--- config.mk ---
export PLATFORM = ihp-sg13g2
export DESIGN_NAME = spi_slave
export DESIGN_NICKNAME = d
export VERILOG_FILES = /design/src/rtl/spi_slave.sv
export SDC_FILE = /design/constraint.sdc
export NUM_CORES = 1
export LEC_CHECK = 0
export BUFFER_PORTS_ARGS = -buffer_cell sg13g2_buf_4
export CAP_MARGIN = 0
export CORE_AREA = 18 18 81 84
export DETAILED_ROUTE_END_ITERATION = 7
export DIE_AREA = 0 0 99 102
export HOLD_SLACK_MARGIN = 0.08
export PLACE_DENSITY = 0.69
export SYNTH_ARGS = -nofsm -noshare
export SYNTH_HDL_FRONTEND = slang
export SYNTH_SLANG_ARGS = --single-unit
--- constraint.sdc ---
create_clock -name SCLK -period 1.4 [get_ports SCLK]
set_input_delay 0.07 -clock SCLK [delete_from_list [all_inputs] [get_ports SCLK]]
set_output_delay 0.07 -clock SCLK [all_outputs]
set_load 0.02 [all_outputs]
--- src/rtl/spi_slave.sv ---
// spi_slave: SPI mode-0 slave endpoint, MSB first, fixed 8-bit frames, single SCLK domain.
// Latency: one byte in and one byte out per 8 SCLK rising edges, no extra pipeline stage.
// Backpressure: none; _CS high freezes every register, and the master paces all transfers.
//
// Ports:
//   SCLK                 in   serial clock from master, the only clock (rising edge)
//   RST                  in   synchronous active-high reset, sampled on SCLK rising edge
//   _CS                  in   active-low chip select; high holds all state
//   MOSI                 in   serial data from master
//   TXDataLine[7:0]      in   next byte to transmit; loaded at reset and at each byte boundary
//   MISO                 out  serial data to master, always TX shift register bit 7
//   RXDataLine[7:0]      out  parallel view of the receive shift register
//   TranscationCompleted out  high after the 8th bit of a byte until the next shift or reset
module spi_slave (
  input  logic       SCLK,
  input  logic       RST,
  input  logic       _CS,
  input  logic       MOSI,
  input  logic [7:0] TXDataLine,
  output logic       MISO,
  output logic [7:0] RXDataLine,
  output logic       TranscationCompleted
);

  logic [7:0] tx_sr_q, tx_sr_d;
  logic [7:0] rx_sr_q, rx_sr_d;
  logic [2:0] count_q, count_d;
  logic       done_q,  done_d;

  logic       shift_en;
  logic       last_bit;

  assign shift_en = ~_CS;
  assign last_bit = (count_q == 3'd7);

  // Next-state logic for a shift edge. Hold is the default: with _CS high
  // nothing moves, including the bit counter, so a frame interrupted by _CS
  // resumes where it stopped. Only RST realigns the byte framing.
  always_comb begin
    tx_sr_d = tx_sr_q;
    rx_sr_d = rx_sr_q;
    count_d = count_q;
    done_d  = done_q;
    if (shift_en) begin
      rx_sr_d = {rx_sr_q[6:0], MOSI};
      count_d = count_q + 3'd1;  // wraps 7 -> 0 naturally
      if (last_bit) begin
        // Byte boundary: the master has just sampled the last bit of the
        // current byte, so the next byte can be loaded in parallel now and
        // its MSB is on MISO before the next rising edge.
        tx_sr_d = TXDataLine;
        done_d  = 1'b1;
      end else begin
        tx_sr_d = {tx_sr_q[6:0], 1'b0};
        done_d  = 1'b0;
      end
    end
  end

  // Reset overrides chip select; a reset mid-byte discards the partial frame.
  always_ff @(posedge SCLK) begin
    if (RST) begin
      tx_sr_q <= TXDataLine;
      rx_sr_q <= 8'h00;
      count_q <= 3'd0;
      done_q  <= 1'b0;
    end else begin
      tx_sr_q <= tx_sr_d;
      rx_sr_q <= rx_sr_d;
      count_q <= count_d;
      done_q  <= done_d;
    end
  end

  assign MISO                 = tx_sr_q[7];
  assign RXDataLine           = rx_sr_q;
  assign TranscationCompleted = done_q;

endmodule

--- ihp-sg13g2_excerpts/config.mk ---
# Some lines of ihp-sg13g2/config.mk
# The design's config.mk overrides what is set with ?=.
export DONT_USE_CELLS += \
sg13g2_lgcp_1 \
sg13g2_sighold \
sg13g2_slgcp_1 \
sg13g2_dfrbp_2
export IO_PLACER_V ?= Metal2
export IO_PLACER_H ?= Metal3
export CORE_MARGIN ?= 17.5
export PLACE_DENSITY ?= 0.65
export MIN_ROUTING_LAYER    ?= Metal2
export MAX_ROUTING_LAYER    ?= Metal5
--- ihp-sg13g2_excerpts/tech.lef ---
# Some lines of ihp-sg13g2/lef/sg13g2_tech.lef
LAYER Metal2
  TYPE ROUTING ;
  DIRECTION VERTICAL ;
  PITCH 0.48 ;
  WIDTH 0.20 ;
END Metal2
LAYER Metal3
  TYPE ROUTING ;
  DIRECTION HORIZONTAL ;
  PITCH 0.42 ;
  WIDTH 0.20 ;
END Metal3
LAYER Metal4
  TYPE ROUTING ;
  DIRECTION VERTICAL ;
  PITCH 0.48 ;
  WIDTH 0.20 ;
END Metal4
LAYER Metal5
  TYPE ROUTING ;
  DIRECTION HORIZONTAL ;
  PITCH 0.42 ;
  WIDTH 0.20 ;
END Metal5
# Some lines of ihp-sg13g2/lef/sg13g2_stdcell.lef
SITE CoreSite
  CLASS CORE ;
  SIZE 0.48 BY 3.78 ;
END CoreSite
--- ihp-sg13g2_excerpts/setRC.tcl ---
# Some lines of ihp-sg13g2/setRC.tcl
# Resistance in kohm and capacitance in pF, per um of wire. Final timing uses extracted values instead.
set_layer_rc -layer Metal2 -resistance 2.53519E-03 -capacitance 1.69121E-04
set_layer_rc -layer Metal3 -resistance 1.54329E-03 -capacitance 1.82832E-04
set_layer_rc -layer Metal4 -resistance 6.31424E-04 -capacitance 1.66454E-04
set_layer_rc -layer Metal5 -resistance 6.84051E-04 -capacitance 8.57431E-05
set_wire_rc -signal -resistance 2.07259E-03 -capacitance 1.73072E-04
set_wire_rc -clock -resistance 2.48603E-03 -capacitance 1.44812E-04
--- ihp-sg13g2_excerpts/cells.lib ---
/* Excerpt of the cell library that the flow read, with its values unchanged. Cells: for some kinds
   of gate, the type with the most instances after synthesis (run 1). It also covers part of the
   worst setup path after layout (run 1). Delay tables are given for some arcs of that path.
   Everything else is left out. */
/* ihp-sg13g2/lib/sg13g2_stdcell_typ_1p20V_25C.lib */
library (sg13g2_stdcell_typ_1p20V_25C) {
  delay_model : table_lookup;
  capacitive_load_unit (1,pf);
  leakage_power_unit : "1pW";
  time_unit : "1ns";
  voltage_unit : "1V";
  input_threshold_pct_fall : 50;
  input_threshold_pct_rise : 50;
  nom_temperature : 25;
  nom_voltage : 1.2;
  output_threshold_pct_fall : 50;
  output_threshold_pct_rise : 50;
  slew_lower_threshold_pct_fall : 20;
  slew_lower_threshold_pct_rise : 20;
  slew_upper_threshold_pct_fall : 80;
  slew_upper_threshold_pct_rise : 80;
  operating_conditions (sg13g2_stdcell_typ_1p20V_25C) {
    process : 1;
    temperature : 25;
    voltage : 1.2;
  }
  lu_table_template (TIMING_DELAY_7x7ds1) {
    variable_1 : input_net_transition;
    variable_2 : total_output_net_capacitance;
  }
  cell (sg13g2_a21oi_1) {
    area : 9.072;
    cell_leakage_power : 114.477;
    pin (Y) {
      direction : "output";
      function : "!((A1*A2)+B1)";
      max_capacitance : 0.3;
    }
    pin (A1) {
      direction : "input";
      capacitance : 0.00301392;
      rise_capacitance : 0.00298592;
      fall_capacitance : 0.00304192;
    }
    pin (A2) {
      direction : "input";
      capacitance : 0.00304949;
      rise_capacitance : 0.00309582;
      fall_capacitance : 0.00300316;
    }
    pin (B1) {
      direction : "input";
      capacitance : 0.00287829;
      rise_capacitance : 0.0029488;
      fall_capacitance : 0.00280779;
    }
  }
  cell (sg13g2_buf_8) {
    area : 23.5872;
    cell_leakage_power : 692.69;
    pin (X) {
      direction : "output";
      function : "A";
      max_capacitance : 2.4;
    }
    pin (A) {
      direction : "input";
      capacitance : 0.00856578;
      rise_capacitance : 0.00870885;
      fall_capacitance : 0.00842272;
    }
  }
  cell (sg13g2_dfrbpq_1) {
    area : 48.9888;
    cell_leakage_power : 510.516;
    pin (Q) {
      direction : "output";
      function : "IQ";
      max_capacitance : 0.3;
      timing () {
        related_pin : "CLK";
        timing_sense : non_unate;
        timing_type : rising_edge;
        cell_rise (TIMING_DELAY_7x7ds1) {
          index_1 ("0.0186, 0.0966, 0.174, 0.3294, 0.6408, 1.263, 2.5074");
          index_2 ("0.001, 0.0234, 0.039, 0.0648, 0.108, 0.18, 0.3");
          values ( \
            "0.156312, 0.221556, 0.264872, 0.336742, 0.456284, 0.655461, 0.98727", \
            "0.193883, 0.259702, 0.303134, 0.374646, 0.494267, 0.693571, 1.02603", \
            "0.219552, 0.28525, 0.328671, 0.400172, 0.519756, 0.718981, 1.05283", \
            "0.258003, 0.323679, 0.367198, 0.438686, 0.558207, 0.75734, 1.0894", \
            "0.313349, 0.378983, 0.422406, 0.494019, 0.613563, 0.812697, 1.14462", \
            "0.389671, 0.455303, 0.498808, 0.570266, 0.689911, 0.889149, 1.22102", \
            "0.492522, 0.55849, 0.601935, 0.673454, 0.793027, 0.992345, 1.32417" \
          );
        }
      }
    }
    pin (CLK) {
      direction : "input";
      capacitance : 0.00276968;
      rise_capacitance : 0.00296935;
      fall_capacitance : 0.00253673;
    }
    pin (D) {
      direction : "input";
      capacitance : 0.00141962;
      rise_capacitance : 0.00140953;
      fall_capacitance : 0.00142972;
    }
    pin (RESET_B) {
      direction : "input";
      capacitance : 0.00508666;
      rise_capacitance : 0.00509659;
      fall_capacitance : 0.00507838;
    }
    ff (IQ,IQN) {
      clear : "RESET_B'";
      clocked_on : "CLK";
      next_state : "D";
    }
  }
  cell (sg13g2_nand3_1) {
    area : 9.072;
    cell_leakage_power : 87.1848;
    pin (Y) {
      direction : "output";
      function : "!(A*B*C)";
      max_capacitance : 0.3;
      timing () {
        related_pin : "B";
        timing_sense : negative_unate;
        timing_type : combinational;
        cell_rise (TIMING_DELAY_7x7ds1) {
          index_1 ("0.0186, 0.0966, 0.174, 0.3294, 0.6408, 1.263, 2.5074");
          index_2 ("0.001, 0.0234, 0.039, 0.0648, 0.108, 0.18, 0.3");
          values ( \
            "0.0295372, 0.0930953, 0.136422, 0.208544, 0.327595, 0.527243, 0.85908", \
            "0.057047, 0.136423, 0.18092, 0.252667, 0.372284, 0.571684, 0.903882", \
            "0.0721303, 0.171405, 0.220565, 0.294749, 0.414805, 0.614123, 0.946171", \
            "0.0919035, 0.226326, 0.287454, 0.373062, 0.500542, 0.702267, 1.03455", \
            "0.116275, 0.306293, 0.388494, 0.499949, 0.652717, 0.873069, 1.21365", \
            "0.142293, 0.409546, 0.527117, 0.676919, 0.880621, 1.15463, 1.53984", \
            "0.164137, 0.535143, 0.703779, 0.922972, 1.20536, 1.57533, 2.06682" \
          );
        }
        cell_fall (TIMING_DELAY_7x7ds1) {
          index_1 ("0.0186, 0.0966, 0.174, 0.3294, 0.6408, 1.263, 2.5074");
          index_2 ("0.001, 0.0234, 0.039, 0.0648, 0.108, 0.18, 0.3");
          values ( \
            "0.0533148, 0.188643, 0.281644, 0.435409, 0.692412, 1.12095, 1.83511", \
            "0.0793009, 0.223065, 0.316535, 0.470481, 0.727995, 1.15692, 1.87092", \
            "0.0964369, 0.254611, 0.349713, 0.504202, 0.761771, 1.19054, 1.9057", \
            "0.119542, 0.308527, 0.411013, 0.569884, 0.82877, 1.25777, 1.97299", \
            "0.151558, 0.395689, 0.514605, 0.689952, 0.960926, 1.39386, 2.10871", \
            "0.19783, 0.52577, 0.675432, 0.886294, 1.19177, 1.65365, 2.38264", \
            "0.268195, 0.709684, 0.911292, 1.18024, 1.55747, 2.09096, 2.88425" \
          );
        }
      }
    }
    pin (A) {
      direction : "input";
      capacitance : 0.00287977;
      rise_capacitance : 0.00291574;
      fall_capacitance : 0.0028438;
    }
    pin (B) {
      direction : "input";
      capacitance : 0.00300949;
      rise_capacitance : 0.00311491;
      fall_capacitance : 0.00290407;
    }
    pin (C) {
      direction : "input";
      capacitance : 0.00297917;
      rise_capacitance : 0.00310025;
      fall_capacitance : 0.00285809;
    }
  }
}
# --- Use of the excerpt's cells after synthesis (run 1) ---
synth_cells_by_type:
  columns: ["lib_cell", "n", "area_um2"]
  rows:
  - ["dfrbpq_1", 20, 979.8]
  - ["nand3_1", 15, 136.1]
  - ["a21oi_1", 9, 81.6]
  - ["buf_8", 2, 47.2]
  - ["other types (19)", 52, 516.8]
  - ["all cells", 98, 1761.5]

# --- Cell delays on the worst setup path of the routed design (run 1) ---
# Loads are pin plus wire capacitance. Wire resistance can move a delay away from a plain table lookup.
layout_path_start:
  kind: "flip-flop to flip-flop"
  launch_clk_at_ns: 0.1955
layout_arcs:
  columns: ["lib_cell", "pins", "edges", "input_wire_delay_ns", "input_transition_ns", "fanout", "load_pF", "cell_delay_ns"]
  rows:
  - ["dfrbpq_1", "CLK to Q", "rise to rise", 0.0000, 0.0645, 4, 0.0174, 0.2264]
  - ["nand3_1", "C to Y", "rise to fall", 0.0001, 0.0786, 7, 0.0308, 0.2604]
  - ["nand3_1", "B to Y", "fall to rise", 0.0004, 0.2680, 1, 0.0044, 0.1022]
  - ["nand3_1", "B to Y", "rise to fall", 0.0001, 0.0784, 1, 0.0062, 0.1063]
layout_path_end:
  arrival_ns: 0.8914
  required_ns: 1.4620
  setup_slack_ns: 0.5706

==> results of run 1 <==
-- where the power goes --
part | total (uW) | switching (uW) | internal (uW)
Combinational | 102 | 43.6 | 58.3
Clock | 191 | 120 | 71.1
Sequential | 812 | 12.2 | 800
Total | 1100 | 176 | 929
-- worst max-delay path by stage --
| stage | cells past startpoint | end | startpoint | slack (ps) |
|---|---|---|---|---|
| 2_1_floorplan | 4 | tx_sr_q[0] | count_q[1] | 750 |
| 6_report | 3 | tx_sr_q[1] | count_q[1] | 570 |
| 5_1_grt | 3 | tx_sr_q[1] | count_q[0] | 500 |
| 4_1_cts | 3 | tx_sr_q[1] | count_q[1] | 570 |
| 3_5_place_dp | 3 | tx_sr_q[1] | count_q[0] | 590 |
| 3_3_place_gp | 3 | tx_sr_q[1] | count_q[0] | 620 |
-- registers in the layout, summed over array words and instances, names as in the netlist --
register / count
count_q: 3
RXDataLine: 8
tx_sr_q: 8
TranscationCompleted: 1
-- layout make-up --
class | instances | area (sq um)
Timing Repair Buffer | 36 | 486
Fill cell | 219 | 1670
Tie cell | 20 | 145
Clock buffer | 5 | 45.4
Sequential cell | 20 | 980
Multi-Input combinational cell | 69 | 675
Inverter | 1 | 5.44
-- metrics by stage --
| stage | utilization, % | hold slack [ps] |
|---|---|---|
| floorplan | - | 180 |
| global placement | 53.9 | 251 |
| detailed placement | 53.9 | 262 |
| CTS | 58.3 | 94.0 |
| global route | 58.3 | 91.2 |
| finish | 58.3 | 107 |
-- cells by family after synthesis --
logic type,Yosys count,share of synthesized area [%]
flip-flops,20,55.6
other,1,0.412
AO/OA/AOI/OAI,18,10.1
buffers and inverters,8,5.67
XOR/XNOR,2,1.65
AND/OR/NAND/NOR,49,26.6
-- per-layer routing --
metal	track usage, %	vias up
Metal5	0	-
Metal4	0	0
Metal3	7.21	20
Metal2	10.8	344
Metal1	-	442
-- tightest hold or removal path, delay by kind of cell --
| kind | cells | cell delay, ps |
|---|---|---|
| AND/OR/NAND/NOR | 2 | 120 |
| buffers and inverters | 1 | 60 |
-- what timing repair did --
item,CTS,global route
setup buffers,0,0
hold endpoints to repair,8,0
hold buffers,8,0
-- cells in the final DEF (no fill, tap or decap) --
cell	count
a21oi_1	9
a22oi_1	8
and3_1	1
buf_1	7
buf_2	5
buf_4	21
dfrbpq_1	20
dlygate4sd3_1	8
inv_1	1
nand2_1	9
nand2b_1	8
nand2b_2	1
nand3_1	15
nand3b_1	8
nor2_1	2
nor2_2	1
nor2b_1	2
nor2b_2	1
nor3_1	1
o21ai_1	1
tiehi	20
xnor2_1	1
xor2_1	1
==> out/qor.txt, run 1 <==
status: finished clean
grt ovf: 0
Syn Area/Cell: 18.0 sq um
FF-to-FF setup slack: 570 ps
clock latency on the worst-skew pair: 200 ps
vias in the first global route: 810
setup ws final: 571 ps
Hold Crit Class: primary input to register
Main synth FF type: dfrbpq_1
worst path buffer plus inverter count: 0
Final Hold Violating Endpoints: 0
synth top area cells: dfrbpq_1 (56%), nand3_1 (7.7%), nand3b_1 (5.8%)
clock skew: 8.58 ps
hpwl dp: 2270 um
# IOs: 22
CTS resizes: 0
largest vdd supply drop: 0.00361 V
routed wl Metal3: 1260 um
DP Cell Count: 138
CTS tree: built
average wire per standard cell: 19.7 um
via count: 806
pins over their fanout limit: 0
root buf cell: buf_2
Nets: 165
Die Height: 102 um
Initial DRC Count: 45
layout cell share with drive strength beyond 1: 19.2%
buffer depth of the longest clock path: 2
Reg clk slew, reported paths: 60 ps
Tmin final: 829 ps
IO buf count: 21
final total power: 1100 uW
Final period util: 59.2%
Leak: 0.118 uW
total track usage: 4.42%
type of origin of the critical path: register
Mapped Cells: 98
Tapcells: 0
hold path startpoint: TXDataLine[1]
maxcap violations: 0
Worst Hold Path EP: tx_sr_q[1]
CP Capture Type: register
CTS sink cnt: 20
pin count of the biggest net entering global routing: 9
Critical Path Fanout Max: 7
DR top layer: Metal4
Power Density: 473 mW/mm^2
Synth area leader: dfrbpq_1
DRT Wirelength: 2980 um
die area: 0.0101 sq mm
Worst Hold Depth: 3
row count: 17
worst r2r dst: tx_sr_q[1]
worst r2r src: count_q[1]
Starting Density: 43.9%
post-synthesis cell area: 0.00176 sq mm
CP top delay family: simple AND/OR/NAND/NOR gates
final max-slew violation count: 0
RSZ-0062 raised after global routing: false
R2R depth: 3
GPL Wtd Cong: 0.471
CTS Buf Count: 5
sequential cell area fraction in the yosys report: 55.6%
Yosys warnings: 1
Crit path largest cell delay: 260 ps
type of the worst setup path: register to register
Yosys reg bits: 20
top cells by count, synth: dfrbpq_1 (20), nand3_1 (15), a21oi_1 (9), nand2_1 (9)
first-pass GRT wire length: 4720 um
Slew headroom: 89.3%
pre-CTS setup slack: 594 ps
CP dominant cell by count: nand3_1
TritonRoute pass-1 iters: 4
crit path DAT: 890 ps
Placed Area: 0.00216 sq mm
Max stage delay cell, worst path: nand3_1
Metal2 wire length: 1670 um
final setup vio count: 0
DRC Markers: 0
initial antenna violation count: 0
Area Growth Syn to Fin: 32.6%
Finished Cell Area: 0.00234 sq mm
library cells used by synthesis: 23
Worst Path Required: 1460 ps
fin cells: 151
setup TNS: 0 ps
Cell Chain, Critical Path: nand3_1, nand3_1, nand3_1
Peak Freq: 1210 MHz
slew at the pin closest to its max-slew limit: 268 ps
H-tree level count: 2
routed vias/inst: 5.34
ant diodes: 0
Die Wd: 99 um
core area: 0.00401 sq mm
DR WL Metal4: 55 um
share of the synthesized area in the top cell type: 55.6%
post-route ant nets: 0
most instantiated library cell after synthesis: dfrbpq_1
(Power assumes the default switching activity.)
==> inputs of run 2 (changes only) <==
Settings changed: ABC_AREA from default to 1, PLACE_DENSITY 0.69 to 0.7.
Clock period 1.4 ns to 0.9 ns, I/O delays scaled along.
==> run 2 against run 1 <==
Net effect:
- combinational power rose by 100%
- power rose by 63%
- register-to-register slack got worse by 460 ps
- non-clock buffer count fell by 2
- die area did not move
- sequential share of layout area fell by 0.13 points
- via count fell by 1.6%
- worst setup slack got worse by 540 ps
- clock-buffer cell count did not move
- design area rose by 0.31%
- wire length fell by 4.5%
- final cell count rose by 11%
- critical path type is now primary input to register
==> out/qor.txt, run 2 <==
Tmin final: 866 ps
Starting Density: 44.5% (+0.59 points)
clock skew: 6.99 ps (-1.59 ps)
Synth area leader: dfrbpq_1
IO buf count: 21 (unchanged)
routed wl Metal3: 1190 um (-4.9%)
total track usage: 4.38% (-0.042 points)
library cells used by synthesis: 19 (-17%)
pin count of the biggest net entering global routing: 9 (unchanged)
average wire per standard cell: 16.9 um (-14%)
Initial DRC Count: 10 (-78%)
DRT Wirelength: 2850 um (-4.5%)
Metal2 wire length: 1640 um (-2.0%)
Hold Crit Class: primary input to register
sequential cell area fraction in the yosys report: 54.9% (-0.74 points)
CTS Buf Count: 5 (unchanged)
CP Capture Type: register
via count: 793 (-1.6%)
Final period util: 96.2%
commonest non-fill, non-tap cell in the layout: nand2_1
Yosys reg bits: 20 (unchanged)
H-tree level count: 2 (unchanged)
crit path DAT: 940 ps (+50 ps)
Tapcells: 0 (unchanged)
buffer depth of the longest clock path: 2 (unchanged)
Max stage delay cell, worst path: dlygate4sd3_1
DRC Markers: 0 (unchanged)
hpwl dp: 2220 um (-2.2%)
most instantiated library cell after synthesis: nand2_1
CTS resizes: 0 (unchanged)
Area Growth Syn to Fin: 31.3%
setup TNS: 0 ps (unchanged)
RSZ-0062 raised after global routing: false
Final Hold Violating Endpoints: 0 (unchanged)
largest vdd supply drop: 0.00734 V (+100%)
Layout Utilization: 58.5% (+0.18 points)
post-route ant nets: 0 (unchanged)
TritonRoute pass-1 iters: 3 (-1)
Yosys warnings: 1 (unchanged)
grt ovf: 0 (unchanged)
Crit path largest cell delay: 360 ps (+100 ps)
top cells by count, synth: nand2_1 (22), dfrbpq_1 (20), inv_1 (18)
vias in the first global route: 805 (-0.62%)
layout cell share with drive strength beyond 1: 22.0% (+2.8 points)
share of the synthesized area in the top cell type: 54.9% (-0.74 points)
Slew headroom: 93.9% (+4.6 points)
ant diodes: 0 (unchanged)
Syn Area/Cell: 15.8 sq um (-12%)
type of origin of the critical path: primary input
Nets: 182 (+10%)
routed vias/inst: 4.72 (-12%)
Critical Path Fanout Max: 8 (+1)
leading cell types in the layout, fill and taps excluded: nand2_1 (22), buf_4 (21), dfrbpq_1 (20), tiehi (20), inv_1 (18)
Reg clk slew, reported paths: 60 ps (about the same)
Power Density: 766 mW/mm^2 (+62%)
Peak Freq: 1150 MHz
type of the worst setup path: primary input to register
Leak: 0.119 uW (+0.60%)
Die Wd: 99 um (unchanged)
GPL Wtd Cong: 0.472 (+0.17%)
Cell Chain, Critical Path: dlygate4sd3_1, buf_4, inv_8, buf_1, buf_1, o21ai_1, a21oi_1
status: finished clean
post-synthesis cell area: 0.00179 sq mm (+1.3%)
Die Height: 102 um (unchanged)
Worst Path Required: 970 ps (-490 ps)
first-pass GRT wire length: 4680 um (-0.91%)
maxcap violations: 0 (unchanged)
# IOs: 22 (unchanged)
Mapped Cells: 113 (+15%)
initial antenna violation count: 0 (unchanged)
row count: 17 (unchanged)
synth top area cells: dfrbpq_1 (55%), nand2_1 (8.9%), nand3_1 (8.1%)
core area: 0.00401 sq mm (unchanged)
CTS sink cnt: 20 (unchanged)
DR top layer: Metal4
clock latency on the worst-skew pair: 200 ps (about the same)
CP dominant cell by count: buf_1
Main synth FF type: dfrbpq_1
CTS tree: built
final max-slew violation count: 0 (unchanged)
die area: 0.0101 sq mm (unchanged)
pins over their fanout limit: 0 (unchanged)
slew at the pin closest to its max-slew limit: 153 ps (-115 ps)
root buf cell: buf_2
WHS: 85.9 ps (-20.9 ps)
FF-to-FF setup slack: 110 ps (-460 ps)
DR WL Metal4: 16 um (-71%)
final setup vio count: 0 (unchanged)
run 2: per-layer routing:
metal | global-route usage [%] | up-vias
Metal5 | 0 | -
Metal3 | 6.84 | 6
Metal4 | 0 | 0
Metal1 | - | 464
Metal2 | 11.1 | 323
run 2: logic make-up (layout without fill, tap and decap cells):
group | after synthesis | in the layout | share of synthesized area [%]
AND/OR/NAND/NOR | 49 | 49 | 23.2
buffers and inverters | 24 | 60 | 11.6
flip-flops | 20 | 20 | 54.9
AO/OA/AOI/OAI | 19 | 19 | 9.96
other | 1 | 20 | 0.407
run 2: worst paths after layout:
check                     start       endpoint  cells after the start
setup / recovery            _CS  RXDataLine[1]                      7
hold / removal    TXDataLine[5]     tx_sr_q[5]                      5
setup reg to reg     count_q[2]     tx_sr_q[6]                      5
hold reg to reg      tx_sr_q[7]     tx_sr_q[7]                      2
run 2: where the power goes:
part / internal (uW) / switching (uW)
clock network: 111 / 183
logic: 103 / 106
registers: 1270 / 24.2
total: 1480 / 313
run 2: repair_timing:
item	CTS	global route
setup buffers	0	0
setup endpoints to repair	0	0
endpoints found under the hold margin	8	1
hold buffers	4	1
run 2: final cells by class:
class                      instances  area, sq um
tie                               20          145
inverter                          21          138
fill                             217         1670
multi-input combinational         68          591
clock buffer                       5         45.4
timing repair buffer              34          445
sequential                        20          980
run 2: worst max-delay path, delay by kind of cell:
| kind | cells | cell delay [ps] |
|---|---|---|
| buffers and inverters | 5 | 770 |
| AO/OA/AOI/OAI | 2 | 130 |
run 2: stage by stage:
step	worst slack, ps	cell area, sq um	power, uW	std cells
finish	33.9	2340	1800	168
floorplan	241	1920	1420	132
detailed placement	136	2220	1510	158
global route	14.7	2340	1880	168
global placement	148	2220	1500	158
CTS	40.0	2330	1810	167
==> inputs of run 3 (changes only) <==
Clock period 0.9 ns to 1.11 ns, I/O delays scaled along.
==> run 3 against run 2 <==
Net effect:
- wire length up 3.8%
- power decreased by 19%
- flip-flop and latch count unchanged
- sequential share of layout area grew 0.52 points
- register-to-register slack improved by 160 ps
- utilization decreased by 0.72 points
- via count rose by 2.1%
- design area is 1.2% lower
- worst setup slack better by 130 ps
- global-route usage increased by 0.40 points
- clock power shrank 19%
- critical path type unchanged
==> out/qor.txt, run 3 (synthesis results as in run 2) <==
routed vias/inst: 4.91 (+4.0%)
H-tree level count: 2 (unchanged)
total track usage: 4.78% (+0.40 points)
clock latency on the worst-skew pair: 200 ps (about the same)
pre-CTS setup slack: 248 ps (+111 ps)
Leak: 0.115 uW (-3.1%)
leading cell types in the layout, fill and taps excluded: nand2_1 (22), buf_4 (21), dfrbpq_1 (20), tiehi (20), inv_1 (18)
post-route ant nets: 0 (unchanged)
Tmin final: 947 ps
Die Height: 102 um (unchanged)
Peak Freq: 1060 MHz
Final period util: 85.3%
Slew headroom: 91.9% (-2.0 points)
RSZ-0062 raised after global routing: false
initial antenna violation count: 0 (unchanged)
Finished Cell Area: 0.00232 sq mm (-1.2%)
Worst Path Required: 1190 ps (+220 ps)
vias in the first global route: 852 (+5.8%)
first-pass GRT wire length: 5100 um (+8.9%)
grt ovf: 0 (unchanged)
slew at the pin closest to its max-slew limit: 202 ps (+49.4 ps)
TritonRoute pass-1 iters: 4 (+1)
type of the worst setup path: primary input to register
pins over their fanout limit: 0 (unchanged)
GPL Wtd Cong: 0.473 (+0.21%)
Final Hold Violating Endpoints: 0 (unchanged)
CP Capture Type: register
DRT Wirelength: 2950 um (+3.8%)
DRC Markers: 0 (unchanged)
IO buf count: 21 (unchanged)
pin count of the biggest net entering global routing: 9 (unchanged)
Initial DRC Count: 23 (+13)
buffer count from post-CTS setup fixing: 0 (unchanged)
largest vdd supply drop: 0.00353 V (-52%)
Reg clk slew, reported paths: 60 ps (about the same)
clock skew: 6.24 ps (-0.745 ps)
CTS Buf Count: 5 (unchanged)
DP Cell Count: 156 (-1.3%)
hpwl dp: 2300 um (+3.6%)
ant diodes: 0 (unchanged)
core area: 0.00401 sq mm (unchanged)
Tapcells: 0 (unchanged)
average wire per standard cell: 17.9 um (+5.6%)
buffer depth of the longest clock path: 2 (unchanged)
CTS tree: built
setup ws final: 163 ps (+129 ps)
# IOs: 22 (unchanged)
via count: 810 (+2.1%)
Placed Area: 0.00220 sq mm (-0.57%)
die area: 0.0101 sq mm (unchanged)
final max-slew violation count: 0 (unchanged)
type of origin of the critical path: primary input
final setup vio count: 0 (unchanged)
maxcap violations: 0 (unchanged)
Area Growth Syn to Fin: 29.7%
setup TNS: 0 ps (unchanged)
commonest non-fill, non-tap cell in the layout: nand2_1
root buf cell: buf_2
Power Density: 629 mW/mm^2 (-18%)
fin cells: 165 (-1.8%)
Layout Utilization: 57.7% (-0.72 points)
layout cell share with drive strength beyond 1: 23.0% (+1.0 points)
Nets: 179 (-1.6%)
crit path DAT: 1030 ps (+90 ps)
row count: 17 (unchanged)
Hold Crit Class: primary input to register
status: finished clean
Critical Path Fanout Max: 8 (unchanged)
Die Wd: 99 um (unchanged)
CTS sink cnt: 20 (unchanged)
Starting Density: 44.5% (unchanged)
run 3: area by class of cell:
class                   instances  area, sq um
clock buffers                   5         45.4
fillers                       245         1690
inverters                      21          138
multi-input cells              68          591
flip-flops and latches         20          980
tie cells                      20          145
repair buffers                 31          415
run 3: repair_timing:
item	in CTS	in global routing
endpoints found under the setup margin	0	0
hold buffers	4	0
gates resized for setup	0	0
endpoints found under the hold margin	9	0
run 3: critical path: stages:
cell and delay [ps]:
dlygate4sd3_1 350, buf_4 130, inv_8 30, nor2_2 170, inv_4 70, buf_1 110, nand3_1 70, o21ai_1 50
run 3: metrics by stage:
step           hold WS, ps  total power (uW)
2_1_floorplan          105              1150
3_3_place_gp           208              1220
3_5_place_dp           209              1220
4_1_cts               85.3              1470
5_1_grt               82.3              1530
6_report              95.7              1460
run 3: final timing paths:
kind,startpoint,slack (ps),to,cells after the start
setup / recovery,_CS,160,tx_sr_q[0],8
hold / removal,TXDataLine[5],100,tx_sr_q[5],5
setup reg to reg,count_q[2],270,tx_sr_q[4],5
hold reg to reg,tx_sr_q[6],300,tx_sr_q[6],2
run 3: where the power goes:
part | internal (uW) | switching [uW]
Sequential | 1030 | 19.3
Combinational | 81.4 | 85.9
Clock | 89.6 | 150
run 3: routing by layer:
metal / wire length, um / track usage [%]
Metal5: 0 / 0
Metal4: 48 / 0
Metal3: 1160 / 6.50
Metal2: 1750 / 13.3
